**src/rtl/ddr_cmd_decoder.sv**
```systemverilog
// Receive-side DDR command/address bus decoder.
// The bus is captured into the _p0 registers. Commands are decoded from that
// registered copy and presented one clock later. The decoder also keeps a
// per-rank/bank open-row table with tRCD/tRP down-counters, captures MRS/EMRS
// values, and records sticky protocol and timing violations.
module ddr_cmd_decoder #(
    parameter int T_RCD = 2,
    parameter int T_RP  = 2,
    parameter int T_MRD = 2
) (
    input  logic        clk,
    input  logic        rst_n,
    input  logic [1:0]  ddr_cke,
    input  logic [1:0]  ddr_cs_n,
    input  logic        ddr_ras_n,
    input  logic        ddr_cas_n,
    input  logic        ddr_we_n,
    input  logic [12:0] ddr_addr,
    input  logic [1:0]  ddr_ba,
    output logic        cmd_valid,
    output logic [3:0]  cmd_code,
    output logic [1:0]  cmd_rank,
    output logic [24:0] cmd_addr,
    output logic        auto_pre,
    output logic [12:0] mode_reg,
    output logic [12:0] ext_mode_reg,
    output logic [7:0]  err_flags,
    output logic [15:0] err_count
);

    localparam int CNT_W = 8;
    localparam logic [CNT_W-1:0] RCD_LD = CNT_W'(T_RCD - 1);
    localparam logic [CNT_W-1:0] RP_LD  = CNT_W'(T_RP - 1);
    localparam logic [CNT_W-1:0] MRD_LD = CNT_W'(T_MRD - 1);

    localparam logic [3:0] EV_NOP      = 4'd0;
    localparam logic [3:0] EV_ACT      = 4'd1;
    localparam logic [3:0] EV_READ     = 4'd2;
    localparam logic [3:0] EV_WRITE    = 4'd3;
    localparam logic [3:0] EV_PRE      = 4'd4;
    localparam logic [3:0] EV_PREALL   = 4'd5;
    localparam logic [3:0] EV_AREF     = 4'd6;
    localparam logic [3:0] EV_SREF     = 4'd7;
    localparam logic [3:0] EV_MRS      = 4'd8;
    localparam logic [3:0] EV_EMRS     = 4'd9;
    localparam logic [3:0] EV_PWRDN    = 4'd10;
    localparam logic [3:0] EV_CKE_EXIT = 4'd11;
    localparam logic [3:0] EV_ILLEGAL  = 4'd15;

    // Down-counter step: holds at zero once expired.
    function automatic logic [CNT_W-1:0] cnt_dec(input logic [CNT_W-1:0] c);
        return (c == '0) ? '0 : c - 1'b1;
    endfunction

    // Saturating increment for the violation counter.
    function automatic logic [15:0] sat_inc(input logic [15:0] c);
        return (c == 16'hFFFF) ? c : c + 16'd1;
    endfunction

    // Sampled bus (_p0) and the cke sample before it (_p1).
    logic [1:0]  cke_p0;
    logic [1:0]  cke_p1;
    logic [1:0]  cs_n_p0;
    logic [2:0]  strb_p0;
    logic [12:0] addr_p0;
    logic [1:0]  ba_p0;

    // Bank table and the mode-register timer.
    logic [3:0]       open_q [2];
    logic [12:0]      row_q  [2][4];
    logic [CNT_W-1:0] trcd_q [2][4];
    logic [CNT_W-1:0] trp_q  [2][4];
    logic [CNT_W-1:0] mrd_q;

    logic [3:0]       open_d [2];
    logic [12:0]      row_d  [2][4];
    logic [CNT_W-1:0] trcd_d [2][4];
    logic [CNT_W-1:0] trp_d  [2][4];
    logic [CNT_W-1:0] mrd_d;
    logic [12:0]      mode_d;
    logic [12:0]      ext_d;

    logic [3:0]  ev_code;
    logic [1:0]  ev_rank;
    logic [24:0] ev_addr;
    logic        ev_ap;
    logic [7:0]  err_new;
    logic [1:0]  rise;
    logic [1:0]  fall;
    logic [1:0]  sel;
    logic [1:0]  tgt;
    logic        bcast;
    logic        ridx;

    // Capture the command bus and keep the previous cke sample.
    always_ff @(posedge clk) begin
        if (!rst_n) begin
            cke_p0  <= 2'b00;
            cke_p1  <= 2'b00;
            cs_n_p0 <= 2'b11;
            strb_p0 <= 3'b111;
            addr_p0 <= '0;
            ba_p0   <= '0;
        end else begin
            cke_p0  <= ddr_cke;
            cke_p1  <= cke_p0;
            cs_n_p0 <= ddr_cs_n;
            strb_p0 <= {ddr_ras_n, ddr_cas_n, ddr_we_n};
            addr_p0 <= ddr_addr;
            ba_p0   <= ddr_ba;
        end
    end

    // Decode the sampled command and check it against the pre-edge bank table.
    always_comb begin
        ev_code = EV_NOP;
        ev_rank = 2'b00;
        ev_addr = '0;
        ev_ap   = 1'b0;
        err_new = '0;
        open_d  = open_q;
        row_d   = row_q;
        for (int r = 0; r < 2; r++) begin
            for (int b = 0; b < 4; b++) begin
                trcd_d[r][b] = cnt_dec(trcd_q[r][b]);
                trp_d[r][b]  = cnt_dec(trp_q[r][b]);
            end
        end
        mrd_d  = cnt_dec(mrd_q);
        mode_d = mode_reg;
        ext_d  = ext_mode_reg;

        rise  = ~cke_p1 & cke_p0;
        fall  = cke_p1 & ~cke_p0;
        sel   = ~cs_n_p0;
        tgt   = sel & cke_p0;
        bcast = (cs_n_p0 == 2'b00);
        ridx  = (tgt == 2'b10);

        if (rise != 2'b00) begin
            ev_code = EV_CKE_EXIT;
            ev_rank = rise;
        end else if (fall != 2'b00) begin
            if (sel != 2'b00 && strb_p0 == 3'b001) begin
                ev_code = EV_SREF;
                ev_rank = sel;
                for (int r = 0; r < 2; r++)
                    if (sel[r] && open_q[r] != 4'b0000) err_new[4] = 1'b1;
            end else if (sel == 2'b00 || strb_p0 == 3'b111) begin
                ev_code = EV_PWRDN;
                ev_rank = fall;
            end else begin
                ev_code    = EV_ILLEGAL;
                ev_rank    = sel;
                err_new[7] = 1'b1;
            end
        end else if (tgt != 2'b00 && strb_p0 != 3'b111) begin
            // Ranks whose cke stayed low are dropped from the target set.
            ev_rank = tgt;
            case (strb_p0)
                3'b011: begin
                    ev_code = EV_ACT;
                    ev_addr = {addr_p0, 12'd0};
                    if (bcast) err_new[6] = 1'b1;
                    for (int r = 0; r < 2; r++) begin
                        if (tgt[r]) begin
                            if (open_q[r][ba_p0]) err_new[1] = 1'b1;
                            if (trp_q[r][ba_p0] != '0) err_new[3] = 1'b1;
                            if (!bcast) begin
                                open_d[r][ba_p0] = 1'b1;
                                row_d[r][ba_p0]  = addr_p0;
                                trcd_d[r][ba_p0] = RCD_LD;
                            end
                        end
                    end
                end
                3'b101, 3'b100: begin
                    ev_code = (strb_p0 == 3'b101) ? EV_READ : EV_WRITE;
                    ev_ap   = addr_p0[10];
                    ev_addr = {row_q[ridx][ba_p0], ridx, ba_p0, addr_p0[8:0]};
                    if (bcast) err_new[6] = 1'b1;
                    for (int r = 0; r < 2; r++) begin
                        if (tgt[r]) begin
                            if (!open_q[r][ba_p0]) err_new[0] = 1'b1;
                            if (trcd_q[r][ba_p0] != '0) err_new[2] = 1'b1;
                            if (!bcast && addr_p0[10]) begin
                                open_d[r][ba_p0] = 1'b0;
                                trp_d[r][ba_p0]  = RP_LD;
                            end
                        end
                    end
                end
                3'b010: begin
                    ev_code = addr_p0[10] ? EV_PREALL : EV_PRE;
                    for (int r = 0; r < 2; r++) begin
                        for (int b = 0; b < 4; b++) begin
                            if (tgt[r] && (addr_p0[10] || 2'(b) == ba_p0)) begin
                                open_d[r][b] = 1'b0;
                                trp_d[r][b]  = RP_LD;
                            end
                        end
                    end
                end
                3'b001: begin
                    ev_code = EV_AREF;
                    for (int r = 0; r < 2; r++)
                        if (tgt[r] && open_q[r] != 4'b0000) err_new[4] = 1'b1;
                end
                3'b000: begin
                    case (ba_p0)
                        2'b00: begin
                            ev_code = EV_MRS;
                            mode_d  = addr_p0;
                            mrd_d   = MRD_LD;
                        end
                        2'b01: begin
                            ev_code = EV_EMRS;
                            ext_d   = addr_p0;
                            mrd_d   = MRD_LD;
                        end
                        default: begin
                            ev_code    = EV_ILLEGAL;
                            err_new[7] = 1'b1;
                        end
                    endcase
                end
                default: begin
                    ev_code    = EV_ILLEGAL;
                    err_new[7] = 1'b1;
                end
            endcase
        end

        if (ev_code != EV_NOP && mrd_q != '0) err_new[5] = 1'b1;
    end

    // Bank table and mode-register timer update.
    always_ff @(posedge clk) begin
        if (!rst_n) begin
            mrd_q <= '0;
            for (int r = 0; r < 2; r++) begin
                open_q[r] <= 4'b0000;
                for (int b = 0; b < 4; b++) begin
                    row_q[r][b]  <= '0;
                    trcd_q[r][b] <= '0;
                    trp_q[r][b]  <= '0;
                end
            end
        end else begin
            mrd_q  <= mrd_d;
            open_q <= open_d;
            row_q  <= row_d;
            trcd_q <= trcd_d;
            trp_q  <= trp_d;
        end
    end

    // Output stage: event pulse, mode registers, and error bookkeeping.
    always_ff @(posedge clk) begin
        if (!rst_n) begin
            cmd_valid    <= 1'b0;
            cmd_code     <= '0;
            cmd_rank     <= '0;
            cmd_addr     <= '0;
            auto_pre     <= 1'b0;
            mode_reg     <= '0;
            ext_mode_reg <= '0;
            err_flags    <= '0;
            err_count    <= '0;
        end else begin
            cmd_valid    <= (ev_code != EV_NOP);
            cmd_code     <= ev_code;
            cmd_rank     <= ev_rank;
            cmd_addr     <= ev_addr;
            auto_pre     <= ev_ap;
            mode_reg     <= mode_d;
            ext_mode_reg <= ext_d;
            err_flags    <= err_flags | err_new;
            if (err_new != 8'h00) err_count <= sat_inc(err_count);
        end
    end

endmodule

```
**config.mk**
```make
export PLATFORM = asap7
export DESIGN_NAME = ddr_cmd_decoder
export DESIGN_NICKNAME = d
export VERILOG_FILES = /design/src/rtl/ddr_cmd_decoder.sv
export SDC_FILE = /design/constraint.sdc
export NUM_CORES = 1
export LEC_CHECK = 0
export ABC_CLOCK_PERIOD_IN_PS = 730
export BUFFER_PORTS_ARGS = -buffer_cell BUFx2_ASAP7_75t_R
export CAP_MARGIN = 20
export CORE_MARGIN = 1
export CORE_UTILIZATION = 55
export CORNER = BC
export DETAILED_ROUTE_END_ITERATION = 6
export GPL_ROUTABILITY_DRIVEN = 0
export GPL_TIMING_DRIVEN = 0
export PLACE_DENSITY = 0.82
export SLEW_MARGIN = 20
export SYNTH_ARGS = -nofsm -noshare
export SYNTH_HDL_FRONTEND = slang
export SYNTH_SLANG_ARGS = --single-unit
```
**constraint.sdc**
```tcl
# times in ps, capacitances in fF
create_clock -name clk -period 730 [get_ports clk]
set_input_delay 36.5 -clock clk [delete_from_list [all_inputs] [get_ports clk]]
set_output_delay 36.5 -clock clk [all_outputs]
set_load 2 [all_outputs]
```
==> qor.txt, run 1 <==
CP Max Fanout: 10
total die area: 509.3 um^2
number of hold buffers added after CTS: 66
CTS resizes: 0
Fmax achieved: 3.108 GHz
mean post-synth cell area: 0.1356 um^2
Final Util: 0.6259
Slew HR: 0.7414
max FFs per register: 104
DR WL M3: 2.529 mm
max_cap viols: 0
synth top area cells: DFFHQNx1 (44%), NAND2x1 (8.5%), OA211x2 (7.6%)
largest family of logic cells by synthesized area: simple AND/OR/NAND/NOR gates
DP Wirelength: 3.669 mm
Critical Path Start Type: flip-flop
CP Data Required Time: 795 ps
GRT Total Usage: 0.1221
dpl cells: 1972
antenna viol nets, final: 0
final hold slack: 6.637 ps
flops & latches, synth: 355
Core ar.: 415.5 um^2
Crit Path Category: reg -> reg
Top reg by flops: row_q
post-DR vias/cell: 7.919
xor and xnor area share after synthesis: 0.03171
Clock Pin Slew Worst Setup and Hold Paths: 12 ps
initial drt markers: 466
Die Ht: 22.57 um
unrepaired setup endpoints after global routing: false
commonest non-fill, non-tap cell in the layout: DFFHQNx1
Hold Path Class: in -> reg
Synth area leader: DFFHQNx1
final setup vio count: 0
vias in the first global route: 15372
Crit. End Element: flip-flop
port buffer count: 106
largest registers: row_q x104, trcd_q x64, trp_q x64
Post-Route Skew: 5.711 ps
post-CTS setup buffer count: 0
Final period util: 0.4408
Worst VDD drop: 3.235 mV
Top Metal Used: M5
final worst path period need: 321.8 ps
final std cells w/o fill: 2111
CTS tree: done
total gr overflow: 0
post-synthesis adder-cell area fraction: 0
top-area cell type share of the netlist area: 0.4449
routed length per instance: 2.462 um
fin nets: 1955
synthesized area: 232.7 um^2
max-slew violation count: 0
CTS Sinks: 355
First-pass DRT Iterations: 6
WL M2: 1.814 mm
first-pass GRT wire length: 8.015 mm
power density cells: 9574 nW/um^2
share of cells above drive strength 1: 0.4023
Remaining DRCs: 0
Simple-Gate Fraction of Synth Area: 0.2434
final hold vios: 0
number of diodes: 0
IO Pins: 107
drt total wl: 5.198 mm
# rows: 75
Syn Inst Count: 1716
Clock Latency Late Sink: 76 ps
M4 routed WL: 721 um
post-synthesis cell type count: 36
most frequent cells in the layout: DFFHQNx1 (355), BUFx2 (284), NAND2x1 (227), OA211x2 (151), INVx1 (129)
# H-tree levels: 2
reg-to-reg setup timing slack: 408 ps
pin count of the biggest net entering global routing: 13
Layout area overhead: 11.78%
top_reg_cell synth: DFFHQNx1
CTS Buf Count: 41
die width: 22.57 um
Leak Pwr: 174.6 nW
via count: 16718
syn_nets: 1740
status: completed
post-synthesis compound-gate area fraction: 0.2239
Critical Path AT: 386 ps
Starting Density: 0.5599
setup_tns: 0 ps
YS warnings: 1
Slew @ Worst Pin: 82.74 ps
sequential share of the synthesized area: 0.4449
ys async rst share: 0
root buffer cell: BUFx4
clock tree buffer depth: 3
-- logic make-up after synthesis --
kind of cell | Yosys count
xor+xnor | 46
buf+inv | 229
compound gates | 460
flops | 355
simple gates | 626
-- Yosys cell counts (2+ instances only) --
master / count
AO32x1: 35
AOI211x1: 4
OA31x2: 2
AO21x1: 41
OR3x1: 47
OAI22x1: 3
NAND2x1: 227
OA21x2: 115
AND5x1: 8
DFFHQNx1: 355
AND4x1: 32
BUFx3: 2
AND2x2: 106
OR5x1: 2
OR2x2: 15
AO22x1: 8
OR4x1: 7
AOI21x1: 56
INVx1: 129
AOI22x1: 7
OA211x2: 151
NOR3x1: 4
AND3x1: 117
XNOR2x2: 46
NAND3x1: 8
NOR2x1: 50
OAI21x1: 30
OA22x2: 4
AO31x2: 2
BUFx2: 97
-- final timing paths --
check | endpoint | from | cells after the start
setup reg to reg | row_q[60] | strb_p0[0] | 11
hold / removal | err_count[0] | rst_n | 4
hold reg to reg | err_count[0] | err_count[0] | 1
setup / recovery | row_q[60] | strb_p0[0] | 11
-- power breakdown --
| part | switching (mW) | total, mW | internal [mW] |
|---|---|---|---|
| Combinational | 0.361 | 0.814 | 0.452 |
| Clock | 0.265 | 0.615 | 0.350 |
| Sequential | 0.126 | 1.06 | 0.935 |
| Total | 0.753 | 2.49 | 1.74 |
-- critical path, stage by stage, from the launching register on --
cell and delay (ps):
DFFHQNx1 37, BUFx2 26, NOR2x1 26, NAND2x1 23
OR3x1 37, OR3x1 25, BUFx3 20, OR2x2 21
BUFx2 26, BUFx2 33, NAND2x1 11, OA211x2 20
-- area by class of cell --
type,instances,area [um^2]
Timing Repair Buffer,172,12.54
Inverter,129,5.642
Clock inverter,2,0.1458
Multi-Input combinational cell,1132,116.1
Buffer,100,7.392
Fill cell,1991,155.5
Clock buffer,71,10.35
Tap cell,150,4.374
Sequential cell,355,103.5
-- per-layer routing --
layer  vias up  track usage
M7           -            0
M6           0            0
M1        6379            -
M2        8915       0.2880
M5           0      0.02537
M4         161      0.03398
M3        1263       0.2479
-- through the flow --
stage	power, mW	cell area [um^2]	setup slack (ps)
global placement	1.865	244.8	411.7
floorplan	1.802	232.7	441.0
finish	2.490	260.1	408.2
global route	2.554	260.1	402.3
CTS	2.488	260.1	412.6
detailed placement	1.883	244.8	412.1
(Power assumes the default switching activity.)
==> run 2: changes to the inputs <==
--- a/config.mk
+++ b/config.mk
@@ -5,7 +5,8 @@
 export SDC_FILE = /design/constraint.sdc
 export NUM_CORES = 1
 export LEC_CHECK = 0
-export ABC_CLOCK_PERIOD_IN_PS = 730
+export ABC_AREA = 1
+export ABC_CLOCK_PERIOD_IN_PS = 273
 export BUFFER_PORTS_ARGS = -buffer_cell BUFx2_ASAP7_75t_R
 export CAP_MARGIN = 20
 export CORE_MARGIN = 1
@@ -14,7 +15,7 @@
 export DETAILED_ROUTE_END_ITERATION = 6
 export GPL_ROUTABILITY_DRIVEN = 0
 export GPL_TIMING_DRIVEN = 0
-export PLACE_DENSITY = 0.82
+export PLACE_DENSITY = 0.85
 export SLEW_MARGIN = 20
 export SYNTH_ARGS = -nofsm -noshare
 export SYNTH_HDL_FRONTEND = slang
==> constraint.sdc (replaced) <==
# times in ps, capacitances in fF
create_clock -name clk -period 273 [get_ports clk]
set_input_delay 13.65 -clock clk [delete_from_list [all_inputs] [get_ports clk]]
set_output_delay 13.65 -clock clk [all_outputs]
set_load 2 [all_outputs]
==> run 2 against run 1 <==
Net effect: global-route usage fell by 0.40 points; area after synthesis grew 4.5%; non-clock buffer count rose by 76; combinational power grew to 3.2 times the previous value; first-iteration DRC count shrank 30%; register-to-register slack worse by 410 ps; cell count up 12%; clock skew increased by 0.92 ps; critical path type unchanged; highest routed layer unchanged.
==> qor.txt, run 2 <==
initial drt markers: 326 (-30%)
syn_nets: 1891 (+8.7%)
First-pass DRT Iterations: 4 (-2)
M4 routed WL: 650 um (-9.8%)
final worst path period need: 272.1 ps (-49.70 ps)
final hold slack: 8.354 ps (+1.716 ps)
routed length per instance: 2.265 um (-8.0%)
max-slew violation count: 0 (unchanged)
root buffer cell: BUFx4
share of cells above drive strength 1: 0.3916 (-0.01078)
total die area: 530.2 um^2 (+4.1%)
Worst VDD drop: 11.18 mV (+250%)
Die Ht: 23.03 um (+2.0%)
post-synthesis cell type count: 33 (-8.3%)
top-area cell type share of the netlist area: 0.4257 (-0.01926)
via count: 17538 (+4.9%)
Synth top cells by count: DFFHQNx1 (355), NAND2x1 (270), INVx1 (198)
antenna viol nets, final: 0 (unchanged)
max_cap viols: 0 (unchanged)
Starting Density: 0.5583 (-0.001620)
post-DR vias/cell: 7.438 (-6.1%)
# H-tree levels: 2 (unchanged)
unrepaired setup endpoints after global routing: true
Top reg by flops: row_q
DP Wirelength: 3.770 mm (+2.7%)
# rows: 77 (+2.7%)
GRT Total Usage: 0.1182 (-0.003996)
total gr overflow: 0 (unchanged)
synthesized area: 243.2 um^2 (+4.5%)
CP Max Fanout: 8 (-2)
clock tree buffer depth: 3 (unchanged)
Final Util: 0.6435 (+0.01767)
status: completed
vias in the first global route: 16142 (+5.0%)
DR WL M3: 2.640 mm (+4.4%)
CTS tree: done
Layout area overhead: 15.27%
Crit Path Category: reg -> reg
Hold Path Class: in -> reg
ys async rst share: 0 (unchanged)
Critical Path AT: 337 ps (-50 ps)
most common cell in the synthesized netlist: DFFHQNx1
sequential share of the synthesized area: 0.4257 (-0.01926)
final setup vio count: 0 (unchanged)
drt total wl: 5.340 mm (+2.7%)
fin nets: 2198 (+12%)
commonest non-fill, non-tap cell in the layout: DFFHQNx1
largest registers: row_q x104, trcd_q x64, trp_q x64
port buffer count: 106 (unchanged)
first-pass GRT wire length: 8.198 mm (+2.3%)
number of diodes: 0 (unchanged)
Slew @ Worst Pin: 79.91 ps (-2.840 ps)
CP Data Required Time: 338 ps (-457 ps)
Slew HR: 0.7503 (+0.008875)
YS warnings: 1 (unchanged)
max FFs per register: 104 (unchanged)
Core ar.: 435.6 um^2 (+4.8%)
Fmax achieved: 3.675 GHz (+18%)
mean post-synth cell area: 0.1303 um^2 (-3.9%)
synth top area cells: DFFHQNx1 (43%), NAND2x1 (9.7%), AOI21x1 (5.7%)
top_reg_cell synth: DFFHQNx1
WL M2: 1.905 mm (+5.0%)
CTS Sinks: 355 (unchanged)
IO Pins: 107 (unchanged)
Critical Path Start Type: flip-flop
pin count of the biggest net entering global routing: 13 (unchanged)
Synth area leader: DFFHQNx1
Final period util: 0.9966 (+0.5558)
CTS Buf Count: 42 (+2.4%)
Remaining DRCs: 0 (unchanged)
Leak Pwr: 184.7 nW (+5.8%)
most frequent cells in the layout: DFFHQNx1 (350), BUFx2 (299), NAND2x1 (261), INVx1 (193), NOR2x1 (134)
power density cells: 25270 nW/um^2 (+160%)
final hold vios: 0 (unchanged)
Clock Latency Late Sink: 78 ps (+2 ps)
flops & latches, synth: 355 (unchanged)
Crit. End Element: flip-flop
die width: 23.03 um (+2.0%)
Post-Route Skew: 6.631 ps (+0.9202 ps)
Syn Inst Count: 1867 (+8.8%)
Clock Pin Slew Worst Setup and Hold Paths: 13 ps (about the same)
[run 2: metrics by stage]
| stage | instances | power [mW] | instance area [um^2] | setup slack, ps | TNS, ps |
|---|---|---|---|---|---|
| 2_1_floorplan | 1867 | 5.062 | 243.2 | 5.594 | 0 |
| 3_3_place_gp | 2127 | 5.244 | 255.4 | -25.82 | -1593 |
| 3_5_place_dp | 2127 | 5.299 | 255.4 | -27.38 | -1841 |
| 4_1_cts | 2329 | 7.007 | 276.7 | -1.213 | -1.213 |
| 5_1_grt | 2358 | 7.279 | 280.3 | -6.646 | -81.76 |
| 6_report | 2358 | 7.084 | 280.3 | 0.9200 | 0 |
[run 2: routing by layer]
layer  share of wire  global-route usage
M2              0.36              0.2766
M3              0.49              0.2422
M4              0.12             0.02866
M5             0.027             0.02784
M6                 0                   0
M7                 0                   0
[run 2: area by class of cell]
cell class	instances	area [um^2]
Fill cell	2045	155.3
Sequential cell	355	103.6
Buffer	85	6.940
Clock inverter	8	0.7144
Inverter	210	9.564
Clock buffer	66	10.29
Timing Repair Buffer	263	20.05
Tap cell	154	4.491
Multi-Input combinational cell	1217	124.7
[run 2: kinds of logic after synthesis]
family,Yosys count,synth area share
AO/OA/AOI/OAI,512,0.2266
XOR/XNOR,45,0.02968
buffers and inverters,295,0.06643
flip-flops,355,0.4257
AND/OR/NAND/NOR,660,0.2516
[run 2: repair_timing]
item,in CTS,in global routing
pin swaps,13,16
cloned,0,1
setup buffers,15,28
hold buffers,113,0
hold endpoints to repair,42,0
gates resized for setup,19,28
endpoints found under the setup margin,148,84
[run 2: worst paths after layout]
check	from	end	slack, ps	depth (start not counted)
hold reg to reg	trp_q[63]	trp_q[63]	36	1
setup reg to reg	cke_p1[0]	err_count[7]	0.9	14
hold / removal	ddr_ba[1]	ba_p0[1]	8	7
setup / recovery	cke_p1[0]	err_count[7]	0.9	14
[run 2: critical path, stage by stage, from the launching register on]
cell and delay [ps]:
DFFHQNx1 49, INVx2 16, NOR2x2 12, NOR2x2 12, NAND2x2 14, NOR2x2 20
OAI21x1 19, OAI21x1 12, NOR2x2 12, NAND2x2 16, NOR2x2 11, AOI21x1 18
BUFx12 25, NAND2x2 7, AOI21x1 9
[run 2: report_power, final]
| group | switching [mW] | internal [mW] | leakage (nW) | total [mW] |
|---|---|---|---|---|
| Clock | 0.742 | 0.965 | 9.32 | 1.71 |
| Combinational | 1.35 | 1.25 | 117 | 2.60 |
| Sequential | 0.264 | 2.51 | 58.0 | 2.78 |
==> run 3: changes to the inputs <==
--- a/config.mk
+++ b/config.mk
@@ -9,6 +9,7 @@
 export ABC_CLOCK_PERIOD_IN_PS = 273
 export BUFFER_PORTS_ARGS = -buffer_cell BUFx2_ASAP7_75t_R
 export CAP_MARGIN = 20
+export CORE_ASPECT_RATIO = 1.5
 export CORE_MARGIN = 1
 export CORE_UTILIZATION = 55
 export CORNER = BC
@@ -16,7 +17,6 @@
 export GPL_ROUTABILITY_DRIVEN = 0
 export GPL_TIMING_DRIVEN = 0
 export PLACE_DENSITY = 0.85
-export SLEW_MARGIN = 20
 export SYNTH_ARGS = -nofsm -noshare
 export SYNTH_HDL_FRONTEND = slang
 export SYNTH_SLANG_ARGS = --single-unit
==> run 3 against run 2 <==
Net effect: the run now ends with negative setup slack unresolved; core utilization down 1.1 points; first-iteration DRC count up 33%; highest routed layer is now M7; worst setup slack worse by 7.3 ps; critical endpoint is now row_q[103]; critical path depth down 5.
==> qor.txt, run 3 (synthesis results as in run 2) <==
status: finished, violations left
failing checks: negative setup slack
# fillers: 2097 (+2.5%)
Final period util: 1.023 (+0.02684)
reg2reg start: cke_p0[0]
CTS tree: done
Die Ht: 27.75 um (+21%)
commonest non-fill, non-tap cell in the layout: DFFHQNx1
Leak Pwr: 183.5 nW (-0.67%)
reg-to-reg setup timing slack: -6 ps (-7 ps)
power density cells: 24850 nW/um^2 (-1.7%)
IO Pins: 107 (unchanged)
GRT Total Usage: 0.1198 (+0.001618)
port buffer count: 106 (unchanged)
Starting Density: 0.5538 (-0.004431)
routed length per instance: 2.299 um (+1.5%)
root buffer cell: BUFx8
vias in the first global route: 16139 (-0.019%)
Critical Path AT: 335 ps (-2 ps)
unrepaired setup endpoints after global routing: true
# rows: 95 (+23%)
Fmax achieved: 3.579 GHz (-2.6%)
Hold Path Class: in -> reg
die width: 19.17 um (-17%)
Critical Path Start Type: flip-flop
CP Capture Point: row_q[103]
Crit. End Element: flip-flop
CTS Sinks: 355 (unchanged)
total die area: 532.0 um^2 (+0.32%)
Crit Path Category: reg -> reg
total gr overflow: 0 (unchanged)
fin nets: 2153 (-2.0%)
Core ar.: 439.1 um^2 (+0.80%)
Layout area overhead: 14.24%
most frequent cells in the layout: DFFHQNx1 (350), BUFx2 (269), NAND2x1 (260), INVx1 (191), NOR2x1 (136)
CTS Buf Count: 18 (-57%)
Worst VDD drop: 9.238 mV (-17%)
First-pass DRT Iterations: 4 (unchanged)
final setup vio count: 24 (+24)
DP Wirelength: 3.952 mm (+4.8%)
pre-CTS setup slack: -31.94 ps (-4.566 ps)
max-slew violation count: 0 (unchanged)
initial drt markers: 433 (+33%)
Worst R2R End: row_q[103]
Top reg by flops: row_q
final worst setup slack: -6.407 ps (-7.327 ps)
max_cap viols: 0 (unchanged)
first-pass GRT wire length: 8.204 mm (about the same)
Final Util: 0.6327 (-0.01082)
antenna viol nets, final: 0 (unchanged)
final hold vios: 0 (unchanged)
clock tree buffer depth: 3 (unchanged)
CP Data Required Time: 328 ps (-9 ps)
drt total wl: 5.360 mm (+0.37%)
share of cells above drive strength 1: 0.3746 (-0.01697)
CP Max Fanout: 10 (+2)
Slew HR: 0.7490 (-0.001321)
Clock Pin Slew Worst Setup and Hold Paths: 18 ps (+5 ps)
via count: 17017 (-3.0%)
post-DR vias/cell: 7.300 (-1.8%)
Remaining DRCs: 0 (unchanged)
largest registers: row_q x104, trcd_q x64, trp_q x64
# H-tree levels: 1 (-1)
Setup crit start: cke_p0[0]
final worst path period need: 279.4 ps (+7.327 ps)
Clock Latency Late Sink: 70 ps (-8 ps)
Slew @ Worst Pin: 80.33 ps (+0.4227 ps)
depth of the most critical reg-to-reg path: 9 (-5)
max FFs per register: 104 (unchanged)
number of diodes: 0 (unchanged)
pin count of the biggest net entering global routing: 30 (+17)
Post-Route Skew: 9.689 ps (+3.058 ps)
==> run 3: changes by cell type in the layout (fill, tap and decap cells not counted), moves of 4 or more <==
cell     previous run  this run
BUFx16f             0        16
BUFx4f             12         1
BUFx2             299       269
BUFx8              37         3
INVx2              12        16
BUFx4               6         1
==> run 3: how the worst min path moves through the flow <==
stage	startpoint	cells after the start	to
finish	ddr_addr[5]	6	addr_p0[5]
global route	ddr_addr[7]	6	addr_p0[7]
CTS	ddr_addr[3]	6	addr_p0[3]
detailed placement	ddr_addr[0]	2	addr_p0[0]
global placement	ddr_addr[9]	2	addr_p0[9]
floorplan	ddr_addr[0]	1	addr_p0[0]
==> run 3: per-stage QoR <==
| stage | std cells | power (mW) | TNS [ps] | hold WS [ps] | area, um^2 |
|---|---|---|---|---|---|
| 6_report | 2331 | 6.904 | -64.08 | 2.738 | 277.8 |
| 3_3_place_gp | 2163 | 5.251 | -2123 | 27.52 | 256.4 |
| 5_1_grt | 2331 | 7.074 | -154.0 | 1.780 | 277.8 |
| 3_5_place_dp | 2163 | 5.301 | -2527 | 27.47 | 256.4 |
| 2_1_floorplan | 1867 | 5.062 | 0 | 15.80 | 243.2 |
| 4_1_cts | 2311 | 6.842 | 0 | 0.03728 | 275.0 |
==> run 3: cell type report <==
cell class | instances | area, um^2 | area share
clock inverters | 7 | 1.312 | 0.004723
inverters | 210 | 9.521 | 0.03427
repair buffers | 242 | 18.63 | 0.06707
well taps | 190 | 5.540 | 0.01994
flip-flops and latches | 355 | 103.6 | 0.3729
multi-input cells | 1218 | 124.7 | 0.4487
plain buffers | 84 | 6.998 | 0.02519
clock buffers | 25 | 7.552 | 0.02719
==> run 3: worst max-delay path, cell delays in order (launching register included) <==
cell	delay, ps
DFFHQNx2	51
INVx3	13
NAND2x2	12
BUFx3	19
NOR2x1	23
AND4x1	38
NAND2x1	31
BUFx2	38
NAND2x1	12
OA211x2	20
==> run 3: timing repair <==
action	in CTS	in global routing
hold endpoints to repair	25	1
endpoints found under the setup margin	180	89
cloned	1	1
hold buffers	91	1
resized for setup	17	31
pin swaps	11	21
setup buffers	24	19
==> run 3: per-layer routing <==
metal / wire, um / vias to the layer above / global-route usage
M1: - / 6657 / -
M2: 1696 / 9197 / 0.2374
M3: 2991 / 983 / 0.2865
M4: 493 / 166 / 0.02212
M5: 174 / 8 / 0.02864
M6: 0 / 6 / 0
M7: 3 / - / 0
==> run 3: where the power goes <==
part,total [mW],switching (mW),internal [mW]
clock network,1.55,0.734,0.818
logic,2.59,1.35,1.24
registers,2.77,0.263,2.50
total,6.90,2.34,4.56
